This design was run with modified .lib files in place of the original ASAP7 PDK's. Gate delays, capacitances and power were changed (see the excerpt below), so these are not the results of the original ASAP7. The PDK's .lef, .gds and wire RC files are unchanged.

===== config.mk =====
export PLATFORM = asap7
export DESIGN_NAME = mul_arbiter
export DESIGN_NICKNAME = d
export VERILOG_FILES = /design/src/rtl/mul_arbiter.sv
export SDC_FILE = /design/constraint.sdc
export NUM_CORES = 1
export LEC_CHECK = 0
export BC_NLDM_LIB_FILES = /design/modified/asap7sc7p5t_AO_RVT_FF_nldm_211120.lib /design/modified/asap7sc7p5t_INVBUF_RVT_FF_nldm_220122.lib /design/modified/asap7sc7p5t_OA_RVT_FF_nldm_211120.lib /design/modified/asap7sc7p5t_SIMPLE_RVT_FF_nldm_211120.lib /design/modified/asap7sc7p5t_SEQ_RVT_FF_nldm_220123.lib
export BUFFER_PORTS_ARGS = -buffer_cell BUFx2_ASAP7_75t_R
export CORE_ASPECT_RATIO = 1.2
export CORE_UTILIZATION = 40
export CORNER = BC
export CTS_BUF_LIST = BUFx8_ASAP7_75t_R BUFx16f_ASAP7_75t_R
export DETAILED_ROUTE_END_ITERATION = 10
export MAX_ROUTING_LAYER = M5
export PLACE_DENSITY_LB_ADDON = 0.3
export SYNTH_ARGS = -nofsm -noshare
export SYNTH_HDL_FRONTEND = slang
export SYNTH_SLANG_ARGS = --single-unit

===== constraint.sdc =====
# times in ps, capacitances in fF
create_clock -name CLK -period 550 [get_ports CLK]
set_input_delay 55 -clock CLK [delete_from_list [all_inputs] [get_ports CLK]]
set_output_delay 55 -clock CLK [all_outputs]
set_load 5 [all_outputs]

===== src/rtl/mul_arbiter.sv =====
// Round-robin arbiter sharing one pipelined multiplier among NUM_REQ requesters.
// Define MUL_ARB_PERF_EN to build the issue_cnt performance counter.

package flexka_pkg;
  localparam int unsigned FSIZE              = 8;
  localparam int unsigned MULTIPLIER_LATENCY = 3;
endpackage

module mul_arbiter
  import flexka_pkg::*;
#(
  parameter int unsigned NUM_REQ = 4
) (
  input  logic                              CLK,
  input  logic                              RSTN,
  input  logic [NUM_REQ-1:0]                req_valid,
  input  logic [NUM_REQ-1:0][FSIZE-1:0]     req_a,
  input  logic [NUM_REQ-1:0][FSIZE-1:0]     req_b,
  output logic [NUM_REQ-1:0]                req_ready,
  output logic [FSIZE-1:0]                  mul_a,
  output logic [FSIZE-1:0]                  mul_b,
  input  logic [2*FSIZE-1:0]                mul_p,
  output logic [NUM_REQ-1:0]                rsp_valid,
  output logic [2*FSIZE-1:0]                rsp_p,
  output logic [31:0]                       issue_cnt
);

  localparam int unsigned IDW = (NUM_REQ > 1) ? $clog2(NUM_REQ) : 1;
  localparam int unsigned LAT = MULTIPLIER_LATENCY;

  logic [IDW-1:0]          ptr_q;
  logic                    grant_vld_c;
  logic [IDW-1:0]          grant_id_c;
  logic [LAT-1:0]          tag_v_q;
  logic [LAT-1:0][IDW-1:0] tag_id_q;

  // First asserted request at or above the pointer, wrapping; nothing granted in reset
  always_comb begin
    grant_vld_c = 1'b0;
    grant_id_c  = ptr_q;
    for (int unsigned k = 0; k < NUM_REQ; k++) begin
      int unsigned idx;
      idx = 32'(ptr_q) + k;
      if (idx >= NUM_REQ) idx = idx - NUM_REQ;
      if (RSTN && !grant_vld_c && req_valid[IDW'(idx)]) begin
        grant_vld_c = 1'b1;
        grant_id_c  = IDW'(idx);
      end
    end
  end

  always_comb begin
    req_ready = '0;
    mul_a     = '0;
    mul_b     = '0;
    if (grant_vld_c) begin
      req_ready[grant_id_c] = 1'b1;
      mul_a                 = req_a[grant_id_c];
      mul_b                 = req_b[grant_id_c];
    end
  end

  // A grant always coincides with valid, so every grant is a transfer
  always_ff @(posedge CLK or negedge RSTN) begin
    if (!RSTN) begin
      ptr_q <= '0;
    end else if (grant_vld_c) begin
      ptr_q <= (grant_id_c == IDW'(NUM_REQ - 1)) ? '0 : grant_id_c + IDW'(1);
    end
  end

  // Tag pipeline mirrors the multiplier latency; reset drops in-flight results
  always_ff @(posedge CLK or negedge RSTN) begin
    if (!RSTN) begin
      tag_v_q  <= '0;
      tag_id_q <= '0;
    end else begin
      tag_v_q[0]  <= grant_vld_c;
      tag_id_q[0] <= grant_id_c;
      for (int unsigned i = 1; i < LAT; i++) begin
        tag_v_q[i]  <= tag_v_q[i-1];
        tag_id_q[i] <= tag_id_q[i-1];
      end
    end
  end

  always_comb begin
    rsp_valid = '0;
    rsp_p     = '0;
    if (tag_v_q[LAT-1]) begin
      rsp_valid[tag_id_q[LAT-1]] = 1'b1;
      rsp_p                      = mul_p;
    end
  end

`ifdef MUL_ARB_PERF_EN
  logic [31:0] issue_cnt_q;

  always_ff @(posedge CLK or negedge RSTN) begin
    if (!RSTN) begin
      issue_cnt_q <= '0;
    end else if (grant_vld_c) begin
      issue_cnt_q <= issue_cnt_q + 32'd1;
    end
  end

  assign issue_cnt = issue_cnt_q;
`else
  assign issue_cnt = '0;
`endif

endmodule


===== asap7_excerpts/config.mk =====
# Some lines of asap7/config.mk
# The design's config.mk overrides what is set with ?=.
export DONT_USE_CELLS          = *x1p*_ASAP7* *xp*_ASAP7*
export DONT_USE_CELLS          += SDF* ICG*
export IO_PLACER_H             ?= M4
export IO_PLACER_V             ?= M5
export PLACE_DENSITY ?= 0.60
export MIN_ROUTING_LAYER       ?= M2
export MIN_CLK_ROUTING_LAYER   ?= M4
export MAX_ROUTING_LAYER       ?= M7

===== asap7_excerpts/tech.lef =====
# Some lines of asap7/lef/asap7_tech_1x_201209.lef
LAYER M2
  TYPE ROUTING ;
  DIRECTION HORIZONTAL ;
  WIDTH 0.018 ;
  PITCH 0.045 0.036 ;
END M2
LAYER M3
  TYPE ROUTING ;
  DIRECTION VERTICAL ;
  PITCH 0.036 ;
  WIDTH 0.018 ;
END M3
LAYER M4
  TYPE ROUTING ;
  DIRECTION HORIZONTAL ;
  PITCH 0.048 ;
  WIDTH 0.024 ;
END M4
LAYER M5
  TYPE ROUTING ;
  DIRECTION VERTICAL ;
  PITCH 0.048 ;
  WIDTH 0.024 ;
END M5
LAYER M6
  TYPE ROUTING ;
  DIRECTION HORIZONTAL ;
  PITCH 0.064 ;
  WIDTH 0.032 ;
END M6
LAYER M7
  TYPE ROUTING ;
  DIRECTION VERTICAL ;
  PITCH 0.064 ;
  WIDTH 0.032 ;
  TYPE ROUTING ;
  DIRECTION VERTICAL ;
END M7
# Some lines of asap7/lef/asap7sc7p5t_28_R_1x_220121a.lef
SITE asap7sc7p5t
  CLASS CORE ;
  SIZE 0.054 BY 0.270 ;
END asap7sc7p5t

===== asap7_excerpts/setRC.tcl =====
# Some lines of asap7/setRC.tcl
# Resistance in kohm and capacitance in fF, per um of wire. Final timing uses extracted values instead.
set_layer_rc -layer M2 -resistance 4.62311E-02 -capacitance 1.84542E-01
set_layer_rc -layer M3 -resistance 3.63251E-02 -capacitance 1.53955E-01
set_layer_rc -layer M4 -resistance 2.03083E-02 -capacitance 1.89434E-01
set_layer_rc -layer M5 -resistance 1.93005E-02 -capacitance 1.71593E-01
set_layer_rc -layer M6 -resistance 1.18619E-02 -capacitance 1.76146E-01
set_layer_rc -layer M7 -resistance 1.25311E-02 -capacitance 1.47030E-01
set_wire_rc -signal -resistance 3.23151E-02 -capacitance 1.73323E-01
set_wire_rc -clock -resistance 5.13971E-02 -capacitance 1.44549E-01

===== asap7_excerpts/modified/cells.lib =====
/* modified .lib (not the original values) */
/* Excerpt of the modified library that the flow read. Cells: for some kinds of gate, the type with
   the most total area after synthesis of the first run. Some cells of the worst setup path after
   synthesis of the first run are included. Some of that path's arcs have their delay table, with
   only the index points near the path's slews and loads. Of an arc's conditions, only those that
   set its delay on the path are kept. The other tables are samples, cut to their first index
   points. All files have the units and conditions of the first. Everything else is left out. */
/* /design/modified/asap7sc7p5t_AO_RVT_FF_nldm_211120.lib (modified) */
library (asap7sc7p5t_AO_RVT_FF_nldm_211120) {
  delay_model : table_lookup;
  capacitive_load_unit (1,ff);
  leakage_power_unit : "1pW";
  time_unit : "1ps";
  voltage_unit : "1V";
  nom_voltage : 0.77;
  lu_table_template (delay_template_7x7_x1) {
    variable_1 : input_net_transition;
    variable_2 : total_output_net_capacitance;
  }
  power_lut_template (power_template_7x7_x1) {
    variable_1 : input_transition_time;
    variable_2 : total_output_net_capacitance;
  }
  cell (AO21x1_ASAP7_75t_R) {
    area : 0.08748;
    leakage_power () {
      value : 80.3748;
    }
    pin (Y) {
      direction : output;
      function : "(A1 * A2) + (B)";
      max_capacitance : 46.08;
      internal_power () {
        related_pin : "B";
        when : "(!A1 * !A2)";
        rise_power (power_template_7x7_x1) {
          index_1 ("5, 10, 20");
          index_2 ("0.72, 1.44, 2.88");
          values ( \
            "0.153212, 0.16042, 0.166671", \
            "0.145856, 0.151787, 0.158257", \
            "0.141548, 0.146925, 0.153757" \
          );
        }
      }
    }
    pin (A1) {
      direction : input;
      capacitance : 0.682009;
    }
    pin (A2) {
      direction : input;
      capacitance : 0.69759;
    }
    pin (B) {
      direction : input;
      capacitance : 0.697909;
    }
  }
  cell (AOI221x1_ASAP7_75t_R) {
    area : 0.20412;
    pin (Y) {
      direction : output;
      function : "(!A1 * !B1 * !C) + (!A1 * !B2 * !C) + (!A2 * !B1 * !C) + (!A2 * !B2 * !C)";
      max_capacitance : 46.08;
      timing () {
        related_pin : "A1";
        timing_sense : negative_unate;
        timing_type : combinational;
        when : "(A2 * !B1 * !B2 * !C)";
        cell_fall (delay_template_7x7_x1) {
          index_1 ("20, 40, 80");
          index_2 ("5.76, 11.52");
          values ( \
            "30.9119, 49.7499", \
            "35.8269, 54.7899", \
            "45.7043, 65.0157" \
          );
        }
      }
    }
    pin (A1) {
      direction : input;
      capacitance : 1.07323;
    }
    pin (A2) {
      direction : input;
      capacitance : 1.02268;
    }
    pin (B1) {
      direction : input;
      capacitance : 1.07586;
    }
    pin (B2) {
      direction : input;
      capacitance : 1.03092;
    }
    pin (C) {
      direction : input;
      capacitance : 1.04868;
    }
  }
}
/* /design/modified/asap7sc7p5t_INVBUF_RVT_FF_nldm_220122.lib (modified) */
library (asap7sc7p5t_INVBUF_RVT_FF_nldm_211120) {
  lu_table_template (delay_template_7x7_x1) {
    variable_1 : input_net_transition;
    variable_2 : total_output_net_capacitance;
  }
  cell (BUFx2_ASAP7_75t_R) {
    area : 0.0729;
    leakage_power () {
      value : 64.3642;
    }
    pin (Y) {
      direction : output;
      function : "A";
      max_capacitance : 92.16;
    }
    pin (A) {
      direction : input;
      capacitance : 0.623205;
    }
  }
  cell (BUFx3_ASAP7_75t_R) {
    area : 0.08748;
    pin (Y) {
      direction : output;
      function : "A";
      max_capacitance : 92.16;
      timing () {
        related_pin : "A";
        timing_sense : positive_unate;
        timing_type : combinational;
        cell_fall (delay_template_7x7_x1) {
          index_1 ("5, 10, 20, 40, 80, 160");
          index_2 ("5.76, 11.52");
          values ( \
            "14.6869, 18.9568", \
            "16.1183, 20.3899", \
            "18.8644, 23.1475", \
            "23.1655, 27.5328", \
            "29.1876, 33.6573", \
            "37.5106, 42.2257" \
          );
        }
      }
    }
    pin (A) {
      direction : input;
      capacitance : 0.748994;
    }
  }
  cell (INVx1_ASAP7_75t_R) {
    area : 0.04374;
    leakage_power () {
      value : 19.5697;
    }
    pin (Y) {
      direction : output;
      function : "!A";
      max_capacitance : 46.08;
      timing () {
        related_pin : "A";
        timing_sense : negative_unate;
        timing_type : combinational;
        cell_rise (delay_template_7x7_x1) {
          index_1 ("5, 10, 20");
          index_2 ("0.72, 1.44, 2.88");
          values ( \
            "4.32437, 5.96865, 9.18842", \
            "5.55498, 7.36882, 10.5741", \
            "7.29653, 9.70586, 13.5024" \
          );
        }
      }
    }
    pin (A) {
      direction : input;
      capacitance : 0.683716;
    }
  }
}
/* /design/modified/asap7sc7p5t_OA_RVT_FF_nldm_211120.lib (modified) */
library (asap7sc7p5t_OA_RVT_FF_nldm_211120) {
  lu_table_template (delay_template_7x7_x1) {
    variable_1 : input_net_transition;
    variable_2 : total_output_net_capacitance;
  }
  power_lut_template (power_template_7x7_x1) {
    variable_1 : input_transition_time;
    variable_2 : total_output_net_capacitance;
  }
  cell (OA21x2_ASAP7_75t_R) {
    area : 0.10206;
    leakage_power () {
      value : 87.6108;
    }
    pin (Y) {
      direction : output;
      function : "(A1 * B) + (A2 * B)";
      max_capacitance : 92.16;
      timing () {
        related_pin : "A2";
        timing_sense : positive_unate;
        timing_type : combinational;
        cell_fall (delay_template_7x7_x1) {
          index_1 ("10, 20");
          index_2 ("1.44, 2.88, 5.76");
          values ( \
            "11.5214, 13.0548, 15.6503", \
            "13.4113, 14.9522, 17.5418" \
          );
        }
      }
      internal_power () {
        related_pin : "B";
        when : "(!A1 * A2)";
        rise_power (power_template_7x7_x1) {
          index_1 ("5, 10");
          index_2 ("1.44, 2.88");
          values ( \
            "0.298485, 0.312298", \
            "0.290374, 0.303271" \
          );
        }
      }
    }
    pin (A1) {
      direction : input;
      capacitance : 0.674009;
    }
    pin (A2) {
      direction : input;
      capacitance : 0.706854;
    }
    pin (B) {
      direction : input;
      capacitance : 0.69359;
    }
  }
}
/* /design/modified/asap7sc7p5t_SIMPLE_RVT_FF_nldm_211120.lib (modified) */
library (asap7sc7p5t_SIMPLE_RVT_FF_nldm_250407) {
  lu_table_template (delay_template_7x7) {
    variable_1 : input_net_transition;
    variable_2 : total_output_net_capacitance;
  }
  cell (AND2x2_ASAP7_75t_R) {
    area : 0.08748;
    cell_leakage_power : 53.9198;
    leakage_power () {
      value : 53.9198;
    }
    pin (Y) {
      direction : output;
      function : "(A * B)";
      max_capacitance : 92.16;
      timing () {
        related_pin : "A";
        timing_sense : positive_unate;
        timing_type : combinational;
        cell_fall (delay_template_7x7) {
          index_1 ("5, 10, 20, 40");
          index_2 ("1.44, 2.88, 5.76");
          values ( \
            "7.98601, 9.20435, 11.2754", \
            "8.90449, 10.1229, 12.1964", \
            "10.7005, 11.9195, 13.9952", \
            "13.5441, 14.8168, 16.9377" \
          );
        }
      }
    }
    pin (A) {
      direction : input;
      capacitance : 0.678632;
    }
    pin (B) {
      direction : input;
      capacitance : 0.692413;
    }
  }
  cell (NAND2x1_ASAP7_75t_R) {
    area : 0.08748;
    cell_leakage_power : 46.0044;
    leakage_power () {
      value : 46.0044;
    }
    pin (Y) {
      direction : output;
      function : "(!A) + (!B)";
      max_capacitance : 46.08;
      timing () {
        related_pin : "A";
        timing_sense : negative_unate;
        timing_type : combinational;
        cell_rise (delay_template_7x7) {
          index_1 ("5, 10, 20");
          index_2 ("0.72, 1.44, 2.88");
          values ( \
            "7.67739, 9.65963, 13.5128", \
            "9.30004, 11.2941, 15.1735", \
            "12.1714, 14.544, 18.5764" \
          );
        }
      }
    }
    pin (A) {
      direction : input;
      capacitance : 1.2732;
    }
    pin (B) {
      direction : input;
      capacitance : 1.27505;
    }
  }
  cell (NOR2x1_ASAP7_75t_R) {
    area : 0.08748;
    cell_leakage_power : 49.084;
    leakage_power () {
      value : 49.084;
    }
    pin (Y) {
      direction : output;
      function : "(!A * !B)";
      max_capacitance : 46.08;
      timing () {
        related_pin : "A";
        timing_sense : negative_unate;
        timing_type : combinational;
        cell_rise (delay_template_7x7) {
          index_1 ("5, 10, 20");
          index_2 ("0.72, 1.44");
          values ( \
            "5.14832, 6.5817", \
            "6.07307, 7.5522", \
            "7.26445, 9.02797" \
          );
        }
      }
    }
    pin (A) {
      direction : input;
      capacitance : 1.06765;
    }
    pin (B) {
      direction : input;
      capacitance : 1.08211;
    }
  }
  cell (OR3x1_ASAP7_75t_R) {
    area : 0.08748;
    cell_leakage_power : 50.9647;
    leakage_power () {
      value : 50.9647;
    }
    pin (Y) {
      direction : output;
      function : "(A) + (B) + (C)";
      max_capacitance : 46.08;
      timing () {
        related_pin : "A";
        timing_sense : positive_unate;
        timing_type : combinational;
        cell_rise (delay_template_7x7) {
          index_1 ("5, 10, 20");
          index_2 ("0.72, 1.44, 2.88");
          values ( \
            "5.5919, 6.75702, 8.94085", \
            "6.37963, 7.54622, 9.73426", \
            "7.45562, 8.63901, 10.857" \
          );
        }
      }
    }
    pin (A) {
      direction : input;
      capacitance : 0.607936;
    }
    pin (B) {
      direction : input;
      capacitance : 0.570264;
    }
    pin (C) {
      direction : input;
      capacitance : 0.601029;
    }
  }
  cell (TIEHIx1_ASAP7_75t_R) {
    area : 0.04374;
    cell_leakage_power : 0.743768;
    leakage_power () {
      value : 0.743768;
    }
    pin (H) {
      direction : output;
      function : "1";
    }
  }
}
/* /design/modified/asap7sc7p5t_SEQ_RVT_FF_nldm_220123.lib (modified) */
library (asap7sc7p5t_SEQ_RVT_FF_nldm_220123) {
  lu_table_template (delay_template_7x7) {
    variable_1 : input_net_transition;
    variable_2 : total_output_net_capacitance;
  }
  power_lut_template (passive_power_template_7x1) {
    variable_1 : input_transition_time;
  }
  cell (DFFASRHQNx1_ASAP7_75t_R) {
    area : 0.37908;
    leakage_power () {
      value : 122.029;
    }
    pin (QN) {
      direction : output;
      function : "IQN";
      max_capacitance : 46.08;
      timing () {
        related_pin : "CLK";
        timing_sense : non_unate;
        timing_type : rising_edge;
        cell_fall (delay_template_7x7) {
          index_1 ("5, 10, 20");
          index_2 ("1.44, 2.88, 5.76");
          values ( \
            "35.1834, 40.6782, 49.0592", \
            "36.5208, 42.0162, 50.3947", \
            "38.9533, 44.4562, 52.8351" \
          );
        }
      }
    }
    pin (CLK) {
      direction : input;
      capacitance : 0.588688;
      internal_power () {
        when : "(!D * !RESETN * !SETN * !QN)";
        rise_power (passive_power_template_7x1) {
          index_1 ("5, 10, 20");
          values ( \
            "0.6021, 0.593388, 0.58495" \
          );
        }
      }
    }
    pin (D) {
      direction : input;
      capacitance : 0.729412;
    }
    pin (RESETN) {
      direction : input;
      capacitance : 0.939404;
    }
    pin (SETN) {
      direction : input;
      capacitance : 1.36242;
    }
    ff (IQN,IQNN) {
      clear : "!SETN";
      clocked_on : "CLK";
      next_state : "!D";
      preset : "!RESETN";
    }
  }
}

The following results are with the modified .lib, not the original.
# The excerpt's cells in the synthesized netlist of the first run
# synth_cells_by_type
lib_cell	n	area_um2
DFFASRHQNx1	11	4.170
OA21x2	33	3.368
AO21x1	37	3.237
BUFx2	41	2.989
AND2x2	24	2.100
AOI221x1	4	0.816
BUFx3	8	0.700
INVx1	14	0.612
NAND2x1	5	0.437
OR3x1	4	0.350
NOR2x1	2	0.175
TIEHIx1	1	0.044
other types (17)	41	5.263
all cells	225	24.261

# Worst setup path after synthesis of the first run, arc by arc
# OpenSTA, ideal clock, no wires.
# synth_path_start
path_kind	reg-to-output
launch_clk_at_ps	0.0
# synth_arcs
lib_cell	pins	edge_in_out	in_slew_ps	fanout	load_fF	cell_delay_ps	t_out_ps
DFFASRHQNx1	CLK to QN	rise to fall	0.0	3	2.13	36.5	36.5
BUFx3	A to Y	fall to fall	19.8	10	9.93	21.9	58.4
AND2x2	A to Y	fall to fall	17.4	1	0.70	9.6	68.0
AO21x1	B to Y	fall to fall	3.1	1	0.75	12.0	80.0
BUFx3	A to Y	fall to fall	6.4	6	6.41	15.6	95.5
AOI22x1	A1 to Y	fall to rise	12.3	4	4.21	16.5	112.1
AOI221x1	A1 to Y	rise to fall	26.4	6	5.84	32.8	144.8
BUFx3	A to Y	fall to fall	52.7	10	7.07	26.1	170.9
OA21x2	A2 to Y	fall to fall	14.4	1	0.70	11.6	182.5
AO21x1	B to Y	fall to fall	4.0	1	0.48	11.5	194.0
AO22x1	B1 to Y	fall to fall	5.0	1	5.00	24.2	218.2
# synth_path_end
arrival_ps	218.2
required_time_ps	495.0
path_slack_ps	276.8

The following results are with the modified .lib, not the original.
==> metrics.txt, run 1 <==
Lkg Pwr 13.13 nW; Reg area 4.170 um2; number of global-route vias before repair approximately 2400; Mapped Cells 225; Sum Neg Setup Slack 0 ps; global-route wire length before repair 999 um; Worst-Skew Late Latency ~29 ps; crit end category output port; Slew Limit Fails 0; power density over the cells 27080 mW/mm2; post-route cell area 33.94 um2; CP Data Required Time 495 ps; starting density of the core 0.4098; distinct cell type count after synthesis 29; launching point of the worst reg2reg path ptr_q[0]; num rows 31; Clk pwr share 0.065; sequential-to-total area share from yosys stat 0.1719; CTS sink cnt 11; RePlAce Congestion a little under 0.6; CP Cell Sequence INVx1 > AO21x1 > AOI22x1 > AO32x1 > NOR2x2 > NAND2x1 > NOR2x1 > BUFx2; Post-synth ARST share 1.000; total track usage 0.1047; Mapped Area 24.26 um2; crit start category flip-flop; Psw 396.4 uW; ANT cells 0; Yosys top cell area share 0.1719; Synth area leader DFFASRHQNx1; Clock Tree Buf Depth 2; combinational power share 0.807; status finished, final reports clean; register bit total from synthesis 11; Int Pwr 522.6 uW; CTS-repair resized insts 0; hold_sp tag_id_q[1]; crit path DAT roughly 380 ps; Flop pwr share 0.128; Hold WC Path Type flip-flop to flip-flop; Hold Buf Count CTS 0; final setup fails 0; antenna viol nets, final 0; Tot Pwr 919.0 uW; synthesis warning total 1; io pins 158; drt wl/cell about 1.6 um; commonest non-fill, non-tap cell in the layout BUFx2; commonest cells after routing, fill and taps aside BUFx2 (125), AO21x1 (37), OA21x2 (33); Die Y 10.53 um; worst-margin pin slew ~140 ps; largest net degree at the start of global routing 36; Max Fclk 2296 MHz; DPL Wire Length 539.5 um; final WL 643 um; synth top area cells DFFASRHQNx1 (17%), OA21x2 (14%), AO21x1 (13%), BUFx2 (12%), AO22x1 (9.2%); Post-CTS Repair Setup Buffers 0; routed vias/inst approximately 5.7; Slowest-stage cell, CP AO32x1; Mean Syn Cell Area 0.1078 um2; P&R area growth vs syn 39.90%; Most used DFF post-synth DFFASRHQNx1; CTS tree done; CP Launch Point ptr_q[0]; Die Width ~9.1 um; H-tree depth 1; core area between 50 and 60 um2; initial drt markers 18; total grt overflow 0; final period utilization 0.7919; Filler Cell Count 366; Root Buffer BUFx8; max_slew headroom 0.5504; multi-input logic area about 16 um2; Reg clk slew, reported paths 8 ps; final hold vios 0; die area 95.93 um2; # DRC 0; Final Skew around 0.84 ps; critical path type flip-flop to output port; buffer and inverter count on the worst path 2; layout cell share with drive strength beyond 1 0.5620; RSZ-0062 raised after global routing no; Initial DRT Pass Iterations 3; reported max-cap violation count 0; Peak VDD IR 4.793 mV; NumNets Final between 400 and 500; Worst path max stage delay 72 ps; Final min period 435.5 ps; post-place instance area 33.37 um2; port bufs 125; Sw Ratio 0.4313; crit path max fanout 35; cell family with most CP delay compound AO/OA/AOI/OAI gates; Num CTS Buffers 3; DR vias 2348
==> metrics by stage <==
step / hold WS (ps) / std cells / utilization / worst slack, ps
floorplan: 26.61 / 266 / - / 276.8
global placement: 26.65 / 405 / 0.5637 / 153.5
detailed placement: 27.04 / 405 / 0.5637 / 149.0
CTS: 27.31 / 409 / 0.5733 / 118.2
global route: 27.66 / 409 / 0.5733 / 102.2
finish: 27.12 / 409 / 0.5733 / 114.5
==> kinds of logic (layout without fill, tap and decap cells) <==
kind of cell	after synthesis	after routing	share of synthesized area
buffers and inverters	65	146	0.1821
other	2	43	0.003606
AND/OR/NAND/NOR	45	45	0.1725
flip-flops	11	11	0.1719
AO/OA/AOI/OAI	102	102	0.4700
==> Yosys cell counts, types with 2 or more instances <==
master / instances
OA211x2: 2
NAND2x1: 5
BUFx3: 8
AO21x1: 37
AOI221x1: 4
NOR2x1: 2
AND3x1: 5
AOI22x1: 2
OAI21x1: 2
AO22x1: 17
OA21x2: 33
BUFx2: 41
DFFASRHQNx1: 11
INVx2: 2
AND2x2: 24
OR3x1: 4
INVx1: 14
==> final timing paths <==
check	end	slack, ps	cells after the start
setup / recovery	req_ready[2]	114	8
hold / removal	tag_id_q[3]	27	1
setup reg to reg	ptr_q[0]	213	7
hold reg to reg	tag_id_q[3]	27	1
max in group asynchronous	tag_v_q[0]	501	1
min in group asynchronous	tag_id_q[4]	34	1
==> power by group through the flow <==
| stage | Sequential (mW) | Combinational, mW | Clock (mW) |
|---|---|---|---|
| 6_report | 0.118 | 0.741 | 0.0600 |
| 5_1_grt | 0.119 | 0.767 | 0.0616 |
| 4_1_cts | 0.118 | 0.744 | 0.0606 |
| 3_5_place_dp | 0.119 | 0.743 | 0 |
| 3_3_place_gp | 0.118 | 0.742 | 0 |
| 2_1_floorplan | 0.108 | 0.610 | 0 |
==> flip-flops by register name, indices dropped and copies added (netlist names) <==
name and cells:
ptr_q 2, tag_v_q 3, tag_id_q 6
==> metal layers <==
metal / wire length (um) / GRT usage
M2: 202 / 0.1510
M3: 262 / 0.1394
M4: 116 / 0.06583
M5: 62 / 0.04517
M6: 0 / -
M7: 0 / -
==> layout make-up <==
cell class,instances,area share
multi-input combinational,147,0.4592
inverter,16,0.02148
clock inverter,1,0.001289
clock buffer,3,0.01546
sequential,11,0.1229
tie,43,0.05541
tap,62,0.05326
timing repair buffer,126,0.2710
Note: power is estimated with default switching activity, not from simulation.
==> inputs of run 2 (changes only) <==
==> constraint.sdc (replaced) <==
# times in ps, capacitances in fF
create_clock -name CLK -period 444 [get_ports CLK]
set_input_delay 44.4 -clock CLK [delete_from_list [all_inputs] [get_ports CLK]]
set_output_delay 44.4 -clock CLK [all_outputs]
set_load 5 [all_outputs]
The following results are with the modified .lib, not the original.
==> metrics.txt, run 2 (synthesized netlist as in run 1, its figures left out) <==
Num CTS Buffers 3 (unchanged); final period utilization 0.8564; Hold WC Path Type input pin to async pin; crit path DAT 336 ps (-45 ps); num rows 31 (unchanged); Slew Limit Fails 0 (unchanged); worst-margin pin slew 81.71 ps (-62.15 ps); Worst-Skew Late Latency 29 ps (about the same); Filler Cell Count 370 (+1.1%); final hold vios 0 (unchanged); Hold Buf Count CTS 0 (unchanged); Clock Tree Buf Depth 2 (unchanged); biggest regs tag_id_q: 6 flops, tag_v_q: 3 flops, ptr_q: 2 flops; Sum Neg Setup Slack 0 ps (unchanged); initial drt markers 26 (+8); FF-to-FF path depth 8 (+1); ANT cells 0 (unchanged); total grt overflow 0 (unchanged); reported max-cap violation count 0 (unchanged); CP Launch Point ptr_q[0]; P&R area growth vs syn 40.27%; commonest cells after routing, fill and taps aside BUFx2 (125), AO21x1 (37), OA21x2 (33); CTS sink cnt 11 (unchanged); final design utilization 0.5747 (+0.001477); total track usage 0.1057 (+0.001018); Reg clk slew, reported paths 8 ps (about the same); RSZ-0062 raised after global routing no; Lkg Pwr 13.18 nW (+0.41%); Max Fclk between 2000 and 3000 MHz; post-place instance area 33.46 um2 (+0.26%); Die Width 9.109 um (unchanged); commonest non-fill, non-tap cell in the layout BUFx2; largest reg by FF count tag_id_q; layout cell share with drive strength beyond 1 0.5632 (+0.001259); max reg flops 6 (unchanged); H-tree depth 1 (unchanged); final WL 650 um (+1.1%); core area 59.21 um2 (unchanged); FF-to-FF setup slack 152 ps (-61 ps); CTS tree done; Die Y 10.53 um (unchanged); CTS-repair resized insts 0 (unchanged); # DRC 0 (unchanged); crit end category output port; FF-to-FF End ptr_q[0]; power density over the cells 33510 mW/mm2 (+24%); antenna viol nets, final 0 (unchanged); final setup fails 0 (unchanged); Final Skew 0.8441 ps (+0.006649 ps); global-route wire length before repair 1010 um (+1.1%); post-route cell area 34.03 um2 (+0.26%); Root Buffer BUFx8; DR vias 2367 (+0.81%); Reg area 4.170 um2 (unchanged); multi-input logic area 15.59 um2 (unchanged); port bufs 125 (unchanged); Peak VDD IR 5.634 mV (+18%); CP Data Required Time 400 ps (-95 ps); crit path max fanout 35 (unchanged); RePlAce Congestion 0.5933 (about the same); drt wl/cell 1.585 um (+0.84%); NumNets Final 435 (+0.23%); Final min period 380.2 ps; Post-CTS Repair Setup Buffers 0 (unchanged); die area 95.93 um2 (unchanged); max_slew headroom 0.7447 (+0.1942); io pins 158 (unchanged); status finished, final reports clean; number of global-route vias before repair 2351 (-0.47%); routed vias/inst 5.773 (+0.56%); starting density of the core 0.4098 (unchanged); DPL Wire Length 548.9 um (+1.7%); critical path type flip-flop to output port; crit start category flip-flop; largest net degree at the start of global routing 36 (unchanged); Initial DRT Pass Iterations 2 (-1); launching point of the worst reg2reg path ptr_q[0]
run 2: changes by cell type in the layout (fill, tap and decap cells not counted), sizes merged:
cell and change:
BUF +1
run 2: how the worst max path moves through the flow:
stage	to
floorplan	mul_a[2]
global placement	req_ready[2]
detailed placement	req_ready[2]
CTS	req_ready[2]
global route	req_ready[2]
finish	req_ready[2]
run 2: power breakdown:
part / switching (mW) / total [mW] / internal [mW]
registers: 0.0219 / 0.145 / 0.123
clock network: 0.0147 / 0.0746 / 0.0599
logic: 0.455 / 0.920 / 0.465
total: 0.492 / 1.14 / 0.648
run 2: worst max-delay path, stage by stage, from the launching register on:
cell and delay, ps:
DFFASRHQNx1 66, INVx1 30, AO21x1 31, AOI22x1 22, AO32x1 19, BUFx3 28, NOR2x2 39, NAND2x1 31
NOR2x1 9, BUFx2 18
run 2: area by class of cell:
class,instances,share of cell area
Tap cell,62,0.05313
Timing Repair Buffer,127,0.2729
Clock inverter,1,0.001285
Clock buffer,3,0.01542
Multi-Input combinational cell,147,0.4580
Tie cell,43,0.05527
Inverter,16,0.02142
Sequential cell,11,0.1225
run 2: per-layer routing:
metal,vias up,global-route usage,routed length [um]
M7,-,-,0
M6,0,-,0
M2,1125,0.1438,198
M4,76,0.07882,122
M5,0,0.04074,57
M1,963,-,-
M3,203,0.1423,272
run 2: metrics by stage:
| stage | hold slack [ps] | power (mW) | worst slack (ps) | cells |
|---|---|---|---|---|
| final | 24.01 | 1.140 | 63.75 | 410 |
| after global routing | 24.35 | 1.174 | 55.29 | 410 |
| after global placement | 26.72 | 1.067 | 103.4 | 406 |
| after CTS | 24.50 | 1.146 | 69.48 | 410 |
| after detailed placement | 26.81 | 1.070 | 100.8 | 406 |
| after floorplan | 26.61 | 0.8897 | 181.4 | 266 |
